--- config.mk ---
export PLATFORM = asap7
export DESIGN_NAME = calc_entry_fsm
export DESIGN_NICKNAME = d
export VERILOG_FILES = /design/src/rtl/calc_entry_fsm.sv
export SDC_FILE = /design/constraint.sdc
export NUM_CORES = 1
export LEC_CHECK = 0
export BUFFER_PORTS_ARGS = -buffer_cell BUFx2_ASAP7_75t_R
export CORE_AREA = 1.2 1.2 12.8 13
export CORNER = BC
export CTS_CLUSTER_DIAMETER = 40
export DETAILED_ROUTE_END_ITERATION = 8
export DIE_AREA = 0 0 14 14.2
export PLACE_DENSITY = 0.83
export SLEW_MARGIN = 10
export SYNTH_ARGS = -nofsm -noshare
export SYNTH_HDL_FRONTEND = slang
export SYNTH_SLANG_ARGS = --single-unit
--- constraint.sdc ---
# times in ps, capacitances in fF
create_clock -name clk -period 1285 [get_ports clk]
set_input_delay 257 -clock clk [delete_from_list [all_inputs] [get_ports clk]]
set_output_delay 257 -clock clk [all_outputs]
set_load 1 [all_outputs]
--- src/rtl/calc_entry_fsm.sv ---
// ============================================================================
// calc_entry_fsm
// ----------------------------------------------------------------------------
// Operand-entry and compute stage of the switch/button calculator. Feeds the
// 7-segment display driver.
//
// The design has four parts:
//   * It synchronises all asynchronous inputs through two flops.
//   * It debounces the ENTER and MODE buttons into single-cycle press pulses.
//   * It sequences A-entry -> B-entry -> result display.
//   * It computes a 6-bit signed result from A, B and the selected operation.
//
// Ports
//   clk           in   1  system clock, all logic on posedge
//   rst_n         in   1  synchronous active-low reset
//   sw            in   6  signed operand switches (asynchronous)
//   op_sel        in   2  00 add, 01 sub, 10 mul, 11 pass A (asynchronous)
//   btn_enter     in   1  raw ENTER button
//   btn_mode      in   1  raw MODE button
//   data          out  6  value to display: live switches in A/B entry,
//                         latched result in RES
//   display_mode  out  1  0 decimal, 1 hex; toggled by each MODE press
//   overflow      out  1  result in RES fell outside -32..31
//   state         out  2  00 S_A, 01 S_B, 10 S_RES
//
// Build option
//   CALC_SATURATE_EN : when defined, an overflowing result clamps to 31 or -32
//                      instead of wrapping. The overflow flag behaves the
//                      same in both builds.
// ============================================================================
module calc_entry_fsm #(
    parameter int DEBOUNCE_CYCLES = 250000,
    parameter int CNT_W           = 18
) (
    input  logic       clk,
    input  logic       rst_n,
    input  logic [5:0] sw,
    input  logic [1:0] op_sel,
    input  logic       btn_enter,
    input  logic       btn_mode,
    output logic [5:0] data,
    output logic       display_mode,
    output logic       overflow,
    output logic [1:0] state
);

    typedef enum logic [1:0] {
        S_A   = 2'b00,
        S_B   = 2'b01,
        S_RES = 2'b10
    } state_t;

    localparam logic [CNT_W-1:0] CNT_MAX = CNT_W'(DEBOUNCE_CYCLES);
    localparam logic [CNT_W-1:0] CNT_PRE = CNT_W'(DEBOUNCE_CYCLES - 1);

    // ------------------------------------------------------------------------
    // Two-flop synchronisers (_p0 first flop, _p1 usable synced value)
    // ------------------------------------------------------------------------
    logic [5:0] sw_p0, sw_p1;
    logic [1:0] op_p0, op_p1;
    logic       ent_p0, ent_p1;
    logic       mode_p0, mode_p1;

    always_ff @(posedge clk) begin
        if (!rst_n) begin
            sw_p0   <= '0;
            sw_p1   <= '0;
            op_p0   <= '0;
            op_p1   <= '0;
            ent_p0  <= 1'b0;
            ent_p1  <= 1'b0;
            mode_p0 <= 1'b0;
            mode_p1 <= 1'b0;
        end else begin
            sw_p0   <= sw;
            sw_p1   <= sw_p0;
            op_p0   <= op_sel;
            op_p1   <= op_p0;
            ent_p0  <= btn_enter;
            ent_p1  <= ent_p0;
            mode_p0 <= btn_mode;
            mode_p1 <= mode_p0;
        end
    end

    // ------------------------------------------------------------------------
    // Debounce: the counter saturates at CNT_MAX. The pulse is registered on
    // the edge where the counter steps from CNT_PRE to CNT_MAX, so a press
    // held longer than that cannot fire again until the button is released.
    // ------------------------------------------------------------------------
    logic [CNT_W-1:0] ent_cnt, mode_cnt;
    logic             ent_pulse, mode_pulse;

    always_ff @(posedge clk) begin
        if (!rst_n) begin
            ent_cnt    <= '0;
            mode_cnt   <= '0;
            ent_pulse  <= 1'b0;
            mode_pulse <= 1'b0;
        end else begin
            if (ent_p1) begin
                if (ent_cnt != CNT_MAX) begin
                    ent_cnt <= ent_cnt + CNT_W'(1);
                end
            end else begin
                ent_cnt <= '0;
            end
            if (mode_p1) begin
                if (mode_cnt != CNT_MAX) begin
                    mode_cnt <= mode_cnt + CNT_W'(1);
                end
            end else begin
                mode_cnt <= '0;
            end
            ent_pulse  <= ent_p1 && (ent_cnt == CNT_PRE);
            mode_pulse <= mode_p1 && (mode_cnt == CNT_PRE);
        end
    end

    // ------------------------------------------------------------------------
    // Result fitting: wrap to the low 6 bits, or clamp in the saturating build
    // ------------------------------------------------------------------------
    function automatic logic signed [5:0] fit6(input logic signed [11:0] v);
`ifdef CALC_SATURATE_EN
        if (v > 12'sd31) begin
            return 6'b011111;
        end else if (v < -12'sd32) begin
            return 6'b100000;
        end else begin
            return v[5:0];
        end
`else
        return v[5:0];
`endif
    endfunction

    // ------------------------------------------------------------------------
    // Registered FSM state and datapath
    // ------------------------------------------------------------------------
    state_t            state_q, state_d;
    logic signed [5:0] a_q, a_d;
    logic signed [5:0] b_q, b_d;
    logic [1:0]        op_q, op_d;
    logic signed [5:0] res_q, res_d;
    logic              ovf_q, ovf_d;
    logic [5:0]        data_q, data_d;
    logic              mode_q, mode_d;

    always_ff @(posedge clk) begin
        if (!rst_n) begin
            state_q <= S_A;
            a_q     <= '0;
            b_q     <= '0;
            op_q    <= '0;
            res_q   <= '0;
            ovf_q   <= 1'b0;
            data_q  <= '0;
            mode_q  <= 1'b0;
        end else begin
            state_q <= state_d;
            a_q     <= a_d;
            b_q     <= b_d;
            op_q    <= op_d;
            res_q   <= res_d;
            ovf_q   <= ovf_d;
            data_q  <= data_d;
            mode_q  <= mode_d;
        end
    end

    // ------------------------------------------------------------------------
    // Compute. In S_B the operands come straight from the synced switches and
    // op select, so the result is ready on the capture edge. Outside S_B the
    // held registers feed the datapath. That value is never loaded, but it
    // keeps B/op stable and observable.
    // ------------------------------------------------------------------------
    logic signed [5:0]  b_src;
    logic [1:0]         op_src;
    logic signed [6:0]  a7, b7, sum7, diff7;
    logic signed [11:0] a12, b12, full;
    logic               full_ovf;

    always_comb begin
        b_src  = (state_q == S_B) ? sw_p1 : b_q;
        op_src = (state_q == S_B) ? op_p1 : op_q;
        a7     = {a_q[5], a_q};
        b7     = {b_src[5], b_src};
        sum7   = a7 + b7;
        diff7  = a7 - b7;
        a12    = {{6{a_q[5]}}, a_q};
        b12    = {{6{b_src[5]}}, b_src};
        case (op_src)
            2'b00:   full = {{5{sum7[6]}}, sum7};
            2'b01:   full = {{5{diff7[6]}}, diff7};
            2'b10:   full = a12 * b12;
            default: full = a12;
        endcase
        full_ovf = (full > 12'sd31) || (full < -12'sd32);
    end

    // ------------------------------------------------------------------------
    // Next-state logic. data_d looks at the next state so that the display
    // switches to the result on the same edge that enters S_RES.
    // ------------------------------------------------------------------------
    always_comb begin
        state_d = state_q;
        a_d     = a_q;
        b_d     = b_q;
        op_d    = op_q;
        res_d   = res_q;
        ovf_d   = ovf_q;
        if (ent_pulse) begin
            case (state_q)
                S_A: begin
                    a_d     = sw_p1;
                    state_d = S_B;
                end
                S_B: begin
                    b_d     = sw_p1;
                    op_d    = op_p1;
                    res_d   = fit6(full);
                    ovf_d   = full_ovf;
                    state_d = S_RES;
                end
                S_RES: begin
                    a_d     = '0;
                    b_d     = '0;
                    res_d   = '0;
                    ovf_d   = 1'b0;
                    state_d = S_A;
                end
                default: begin
                    state_d = S_A;
                end
            endcase
        end
        data_d = (state_d == S_RES) ? res_d : sw_p1;
        mode_d = mode_q ^ mode_pulse;
    end

    assign data         = data_q;
    assign display_mode = mode_q;
    assign overflow     = ovf_q;
    assign state        = state_q;

endmodule

==> metrics.csv, run 1 <==
metric,value,unit
status,"finished, final reports clean",
Final Skew,4.20,ps
Placed Area,85.6,µm²
most numerous cell in the Yosys netlist,DFFHQNx1,
relative slew slack,55.2,%
setup ws final,579,ps
Rows,43,
cell taking the most area after synthesis,DFFHQNx1,
cell count after synthesis,678,
clk root buf,BUFx4,
Final Max Slew Viols,0,
ys flop type,DFFHQNx1,
Hold Fails Final Rpt,0,
Worst VDD drop,0.946,mV
I/O Pins,22,
Avg Inst Size Synth,0.124,µm²
post-place setup slack,588,ps
Worst Path Required,1329,ps
Comb power frac,2.6,%
vias,5808,
worst-path cell chain,INVx1 -> NAND2x1 -> AO21x1 -> NOR2x1 -> FAx1 -> INVx1 -> FAx1 -> INVx1 -> FAx1 -> FAx1 -> INVx1 -> OR2x2 -> FAx1 -> OA21x2 -> AO21x1 -> AO22x1 -> XNOR2x2 -> NAND2x1 -> AO222x2 -> OA31x2 -> OA31x2,
Die ar.,199,µm²
crit path DAT,749,ps
DP HPWL,1160,µm
IO buf count,21,
R2R Setup Slk,579,ps
worst reg2reg path depth,21,
nets,721,
CP endpoint kind,flop,
number of remaining DRC errors,0,
Final Power,0.180,mW
TritonCTS clock tree,done,
Worst Setup Start Kind,flop,
"flops & latches, synth",88,
Routed WL,1480,µm
global-route usage over all layers,9.43,%
slew at the pin closest to its max-slew limit,144,ps
initial drt markers,139,
cell mode on critical path,FAx1,
Die W,14,µm
RSZ-0062 raised after global routing,no,
Post-CTS Setup Inserts,0,
Sink Count,88,
Hold Buf Count CTS,0,
f_max,1420,MHz
fin util,65.5,%
Net Sw Frac,23.9,%
Hold Crit Class,reg -> reg,
Clock Path Buffers,2,
"Async S/R FF share, synth",0,%
htree depth,3,
first-pass iteration count of the detailed router,4,
Clock transition at path regs,23,ps
Mapped Area,84.0,µm²
Int Pwr,0.137,mW
Synth Warn #,1,
Die H,14.2,µm
CP peak stage delay,82,ps
Starting Density,62.6,%
vias in the first global route,5413,
"Slowest-stage cell, CP",DFFHQNx1,
synth top area cells,"DFFHQNx1 (31%), FAx1 (7.0%), AND3x1 (6.0%)",
Via density,7.53,
# Max-Cap Violations,0,
P_sw,0.0430,mW
synth unique cells,39,
largest net degree at the start of global routing,44,
Clock Power Share,39.1,%
"Non-Filler Cell Area, Final",87.9,µm²
TNS Setup,0,ps
CP max FO,24,
"Seq/Total Area, Yosys",30.5,%
TritonCTS Buffers,9,
Mapped Nets,719,
# diodes,0,
antenna-violating nets left,0,
Final period util,54.9,%
total gr overflow,0,
Worst-Skew Late Latency,51,ps
Leakage,58.1,nW
post-cts gate resize count,0,
Reg power frac,58.3,%
crit path kind,reg -> reg,
Hold Path Depth,1,
Synth top cells by count,"DFFHQNx1 (88), INVx1 (87), AND3x1 (58)",
Pwr Density,2040,nW/µm²
area delta synth->final,4.60,%
first-pass GRT wire length,2460,µm
routability cong.,0.645,
setup violators final,0,
Routed wire per std cell,1.92,µm
Tmin final,706,ps
share of cells above drive strength 1,27.4,%
total core area,134,µm²
Yosys top cell area share,30.5,%
[layout make-up]
cell class,count,area [µm²]
flip-flops and latches,88,25.7
clock inverters,5,0.962
repair buffers,21,1.53
fillers,662,46.3
inverters,88,3.86
clock buffers,11,1.39
multi-input cells,472,52.0
well taps,86,2.51
[worst max-delay path: cells and delay by family, from the launching register on]
family          cells  cell delay [ps]
simple gates        4              106
flops               1               82
xor+xnor            1               27
compound gates      7              166
fa+ha+maj           5              196
buf+inv             4              115
[layout by cell type, fill, tap and decap left out, types with 4 or more instances in the layout]
master / Yosys / layout
OA21x2: 22 / 22
FAx1: 29 / 29
NAND2x1: 51 / 51
BUFx4: 0 / 9
AO221x1: 5 / 5
MAJx2: 7 / 7
NOR2x1: 34 / 34
AO22x1: 11 / 11
XNOR2x2: 24 / 24
AND4x1: 16 / 16
AO21x1: 28 / 28
AND2x2: 49 / 49
XOR2x2: 7 / 7
INVx1: 87 / 87
AND3x1: 58 / 58
OA211x2: 12 / 12
OR3x1: 36 / 36
OR5x1: 7 / 7
DFFHQNx1: 88 / 88
OR2x2: 19 / 19
OR4x1: 10 / 10
AO32x1: 5 / 5
AOI21x1: 9 / 9
AND5x1: 4 / 4
OAI21x1: 6 / 6
BUFx2: 27 / 21
[per-layer routing]
| layer | GRT usage [%] | wire, µm | vias to the layer above |
|---|---|---|---|
| M4 | 2.62 | 170 | 49 |
| M1 | - | - | 2237 |
| M7 | 0 | 0 | - |
| M6 | 0 | 0 | 0 |
| M5 | 2.12 | 30 | 0 |
| M3 | 19.9 | 760 | 427 |
| M2 | 21.0 | 522 | 3095 |
[state kept, by name, indices dropped and copies added, names as in the netlist, 6 cells and up]
name	cells
mode_cnt	18
ent_cnt	18
res_q	6
b_q	6
data	6
a_q	6
sw_p0	6
sw_p1	6
[power by group through the flow]
stage | Clock (mW) | Sequential, mW | Combinational (mW)
5_1_grt | 0.0737 | 0.105 | 0.00502
3_3_place_gp | 0 | 0.109 | 0.00472
2_1_floorplan | 0 | 0.109 | 0.00383
6_report | 0.0702 | 0.105 | 0.00475
4_1_cts | 0.0710 | 0.105 | 0.00477
3_5_place_dp | 0 | 0.109 | 0.00476
[cells by family after synthesis]
| family | count (synthesis) | synth area share (%) |
|---|---|---|
| DFF | 88 | 30.5 |
| xor gates and xnor gates | 31 | 5.92 |
| AOI/OAI and AO/OA | 116 | 16.6 |
| and+or+nand+nor | 289 | 31.3 |
| buffers and inverters | 118 | 7.60 |
| adders and majority gates | 36 | 8.14 |
[worst paths after layout]
kind | startpoint | to
worst max-delay path | state[0] | overflow
worst min-delay path | sw_p0[0] | sw_p1[0]
worst max register to register | state[0] | overflow
worst min register to register | sw_p0[0] | sw_p1[0]
[per-stage QoR]
stage	hold WS, ps	std cells
finish	30.0	771
global route	30.3	771
CTS	30.7	771
detailed placement	33.1	755
global placement	33.0	755
floorplan	32.8	678
Note: power is estimated with default switching activity, not from simulation.
==> inputs of run 2 (changes only) <==
- CORE_AREA: 1.2 1.2 12.8 13 -> 1.2 1.2 13.6 13.8
- DIE_AREA: 0 0 14 14.2 -> 0 0 14.8 15
- PLACE_DENSITY: 0.83 -> 0.77
- clock period: 1285 -> 581 ps (I/O delays scaled with it)
==> metrics.csv, run 2 (synthesized netlist as in run 1, its figures left out) <==
metric,value,unit
status,"finished, final reports clean",
clk root buf,BUFx4,
TritonCTS clock tree,done,
area delta synth->final,6.59,%
slew at the pin closest to its max-slew limit,108,ps
first-pass iteration count of the detailed router,4,
Worst Setup Start Kind,flop,
Die W,14.8,µm
cell mode on critical path,FAx1,
vias in the first global route,5539,
"Non-Filler Cell Area, Final",89.6,µm²
crit path kind,reg -> reg,
RSZ-0062 raised after global routing,no,
Final period util,96.6,%
global-route usage over all layers,8.98,%
worst-path cell chain,BUFx3 -> AND3x1 -> OR3x1 -> INVx1 -> FAx1 -> INVx1 -> FAx1 -> INVx1 -> FAx1 -> FAx1 -> BUFx3 -> INVx1 -> OR2x2 -> FAx1 -> OA21x2 -> AO21x1 -> AO22x1 -> XNOR2x2 -> OR3x1 -> OR3x1 -> AO31x2 -> OA31x2,
top flop regs,"ent_cnt: 18 flops, mode_cnt: 18 flops",
reg2reg end,overflow,
share of cells above drive strength 1,29.9,%
CP peak stage delay,47,ps
routability cong.,0.597,
Clock transition at path regs,21,ps
CP startpoint,state[1],
TNS Setup,0,ps
nets,742,
worst reg2reg path depth,22,
Critical R2R Launch,state[1],
largest net degree at the start of global routing,44,
Hold Fails Final Rpt,0,
Leakage,60.9,nW
total core area,153,µm²
most frequent cells in the layout,"DFFHQNx1 (87), INVx1 (86), AND3x1 (58), NAND2x1 (51), AND2x2 (49)",
Die ar.,222,µm²
htree depth,3,
Die H,15,µm
CP Capture Point,overflow,
Rows,46,
"CP delay by family, top",adder cells,
# Max-Cap Violations,0,
"most common cell after layout, fill and taps aside",DFFHQNx1,
CP endpoint kind,flop,
"Slowest-stage cell, CP",FAx1,
initial drt markers,195,
Clock Path Buffers,2,
Starting Density,55.0,%
Via density,7.30,
# diodes,0,
critical path depth,22,
crit path DAT,610,ps
vias,5822,
Hold Crit Class,reg -> reg,
Worst Path Required,630,ps
placed cells,781,
f_max,1780,MHz
Worst VDD drop,1.43,mV
Final Max Slew Viols,0,
Worst-Skew Late Latency,49,ps
Placed Area,87.5,µm²
Buf/Inv on CP,6,
fin cells,798,
number of remaining DRC errors,0,
Final Skew,3.83,ps
first-pass GRT wire length,2590,µm
Pwr Density,4330,nW/µm²
setup violators final,0,
Routed wire per std cell,1.97,µm
Routed WL,1580,µm
I/O Pins,22,
Hold Buf Count CTS,0,
total gr overflow,0,
Tmin final,561,ps
relative slew slack,66.4,%
TritonCTS Buffers,9,
Sink Count,88,
R2R Setup Slk,20,ps
DP HPWL,1220,µm
CP max FO,27,
antenna-violating nets left,0,
IO buf count,21,
## run 2: cell count changes in the layout (fill, tap and decap cells not counted), sizes merged
cell,delta
BUF,+22
CKINVDC,-1
## run 2: how the worst min path moves through the flow
stage | depth (start not counted) | slack [ps] | to | from
after floorplan | 1 | 33 | ent_p1 | ent_p0
after global placement | 1 | 33 | op_p1[0] | op_p0[0]
after detailed placement | 1 | 33 | sw_p1[1] | sw_p0[1]
after CTS | 1 | 32 | sw_p1[0] | sw_p0[0]
after global routing | 1 | 33 | sw_p1[0] | sw_p0[0]
final | 1 | 32 | sw_p1[0] | sw_p0[0]
## run 2: layout make-up
type / instances / area, µm²
sequential: 88 / 25.7
fill: 772 / 63.3
tap: 92 / 2.68
clock inverter: 4 / 0.642
timing repair buffer: 42 / 3.37
clock buffer: 12 / 1.34
multi-input combinational: 472 / 52.0
inverter: 88 / 3.88
## run 2: metrics by stage
| step | setup WS (ps) | hold WS, ps | util [%] | power (mW) |
|---|---|---|---|---|
| after floorplan | 22.2 | 32.8 | - | 0.249 |
| after global placement | 19.9 | 32.9 | 57.2 | 0.251 |
| after detailed placement | 7.65 | 33.1 | 57.2 | 0.251 |
| after CTS | 11.1 | 31.9 | 58.5 | 0.390 |
| after global routing | 2.49 | 33.3 | 58.6 | 0.396 |
| final | 19.7 | 31.9 | 58.6 | 0.387 |
## run 2: repair_timing
item / in CTS / in global routing
setup buffers: 0 / 1
endpoints found under the setup margin: 0 / 1
resized for setup: 0 / 2
## run 2: power by group
part | switching [mW] | internal (mW)
Sequential | 0.00232 | 0.229
Combinational | 0.00569 | 0.00508
Clock | 0.0843 | 0.0610
## run 2: routing by layer
metal	track usage, %	wire length, µm
M7	0	0
M6	0	0
M5	2.63	44
M4	1.86	148
M3	18.9	817
M2	20.0	565
==> inputs of run 3 (changes only) <==
- CAP_MARGIN: unset -> 20
- CORE_AREA: 1.2 1.2 13.6 13.8 -> 1 1 13.4 13.6
- DIE_AREA: 0 0 14.8 15 -> 0 0 14.4 14.6
- HOLD_SLACK_MARGIN: unset -> 3.0
==> metrics.csv, run 3 (synthesized netlist as in run 1, its figures left out) <==
metric,value,unit
I/O Pins,22,
# Max-Cap Violations,0,
Sink Count,88,
first-pass iteration count of the detailed router,4,
"Slowest-stage cell, CP",FAx1,
# diodes,0,
number of remaining DRC errors,0,
setup violators final,0,
Worst Path Required,631,ps
area delta synth->final,6.91,%
Int Pwr,0.313,mW
global-route usage over all layers,9.60,%
htree depth,3,
Worst VDD drop,1.63,mV
most frequent cells in the layout,"DFFHQNx1 (88), INVx1 (86), AND3x1 (58), NAND2x1 (51), AND2x2 (49)",
Via density,7.54,
Hold Fails Final Rpt,0,
Placed Area,87.3,µm²
Hold Buf Count CTS,0,
Clock Path Buffers,2,
crit path kind,reg -> reg,
filler instances,800,
"most common cell after layout, fill and taps aside",DFFHQNx1,
RSZ-0062 raised after global routing,no,
Rows,46,
Buf/Inv on CP,4,
vias,5996,
Final Max Slew Viols,0,
Post-CTS Setup Inserts,0,
antenna-violating nets left,0,
Die ar.,210,µm²
Routed WL,1640,µm
f_max,1790,MHz
"CP delay by family, top",adder cells,
initial drt markers,159,
Net Sw Frac,24.0,%
Tmin final,560,ps
Comb power frac,2.5,%
DP HPWL,1270,µm
share of cells above drive strength 1,29.4,%
"Non-Filler Cell Area, Final",89.8,µm²
R2R Setup Slk,21,ps
routability cong.,0.624,
TritonCTS clock tree,done,
Final period util,96.3,%
Final Skew,4.67,ps
total gr overflow,0,
crit path DAT,610,ps
Clock transition at path regs,22,ps
nets,739,
status,"finished, final reports clean",
TritonCTS Buffers,9,
CP max FO,27,
worst-path cell chain,BUFx3 -> AO21x1 -> NAND2x1 -> NOR2x1 -> FAx1 -> INVx1 -> FAx1 -> INVx1 -> FAx1 -> FAx1 -> INVx1 -> OR2x2 -> FAx1 -> OA21x2 -> AO21x1 -> AO22x1 -> XNOR2x2 -> OR3x1 -> OR3x1 -> AO31x2 -> OA31x2,
Clock Power Share,41.2,%
Hold Crit Class,reg -> reg,
clk root buf,BUFx4,
P_sw,0.0989,mW
Worst Setup Start Kind,flop,
cell mode on critical path,FAx1,
first-pass GRT wire length,2640,µm
Die H,14.6,µm
Leakage,60.9,nW
area of the multi-input gates,52.0,µm²
post-cts gate resize count,0,
TNS Setup,0,ps
CP endpoint kind,flop,
Starting Density,54.7,%
IO buf count,21,
Worst-Skew Late Latency,52,ps
top flop regs,"ent_cnt: 18 flops, mode_cnt: 18 flops",
Routed wire per std cell,2.06,µm
slew at the pin closest to its max-slew limit,119,ps
total core area,154,µm²
Reg power frac,56.2,%
vias in the first global route,5640,
Pwr Density,4580,nW/µm²
CP peak stage delay,51,ps
largest net degree at the start of global routing,44,
relative slew slack,62.7,%
Die W,14.4,µm
register area,25.7,µm²
-- run 3: power groups by stage --
stage | logic (mW) | clock network, mW | registers, mW
5_1_grt | 0.0110 | 0.178 | 0.232
3_3_place_gp | 0.0103 | 0 | 0.241
4_1_cts | 0.0105 | 0.171 | 0.231
6_report | 0.0105 | 0.170 | 0.231
3_5_place_dp | 0.0105 | 0 | 0.241
2_1_floorplan | 0.00841 | 0 | 0.240
-- run 3: area by class of cell --
cell class	instances	share of cell area (%)
Sequential cell	88	28.6
Timing Repair Buffer	39	3.46
Tap cell	92	2.99
Clock buffer	11	1.77
Multi-Input combinational cell	472	57.9
Clock inverter	5	1.04
Inverter	88	4.32
-- run 3: worst paths after layout --
path | start | end | cells past startpoint
setup / recovery | state[1] | overflow | 21
hold / removal | sw_p0[2] | sw_p1[2] | 1
setup reg to reg | state[1] | overflow | 21
hold reg to reg | sw_p0[2] | sw_p1[2] | 1
-- run 3: metal layers --
layer	global-route usage [%]	wire length [µm]
M2	20.8	568
M5	2.55	48
M3	20.3	834
M7	0	0
M6	0	0
M4	2.77	183
-- run 3: metrics by stage --
| stage | cells | hold slack (ps) | total power, mW | utilization, % | worst slack (ps) |
|---|---|---|---|---|---|
| 2_1_floorplan | 678 | 32.8 | 0.249 | - | 22.2 |
| 3_3_place_gp | 779 | 32.9 | 0.251 | 56.8 | 28.7 |
| 3_5_place_dp | 779 | 33.3 | 0.251 | 56.8 | 18.0 |
| 4_1_cts | 795 | 31.1 | 0.413 | 58.5 | 19.5 |
| 5_1_grt | 795 | 32.3 | 0.420 | 58.5 | 1.99 |
| 6_report | 795 | 31.2 | 0.412 | 58.5 | 21.4 |
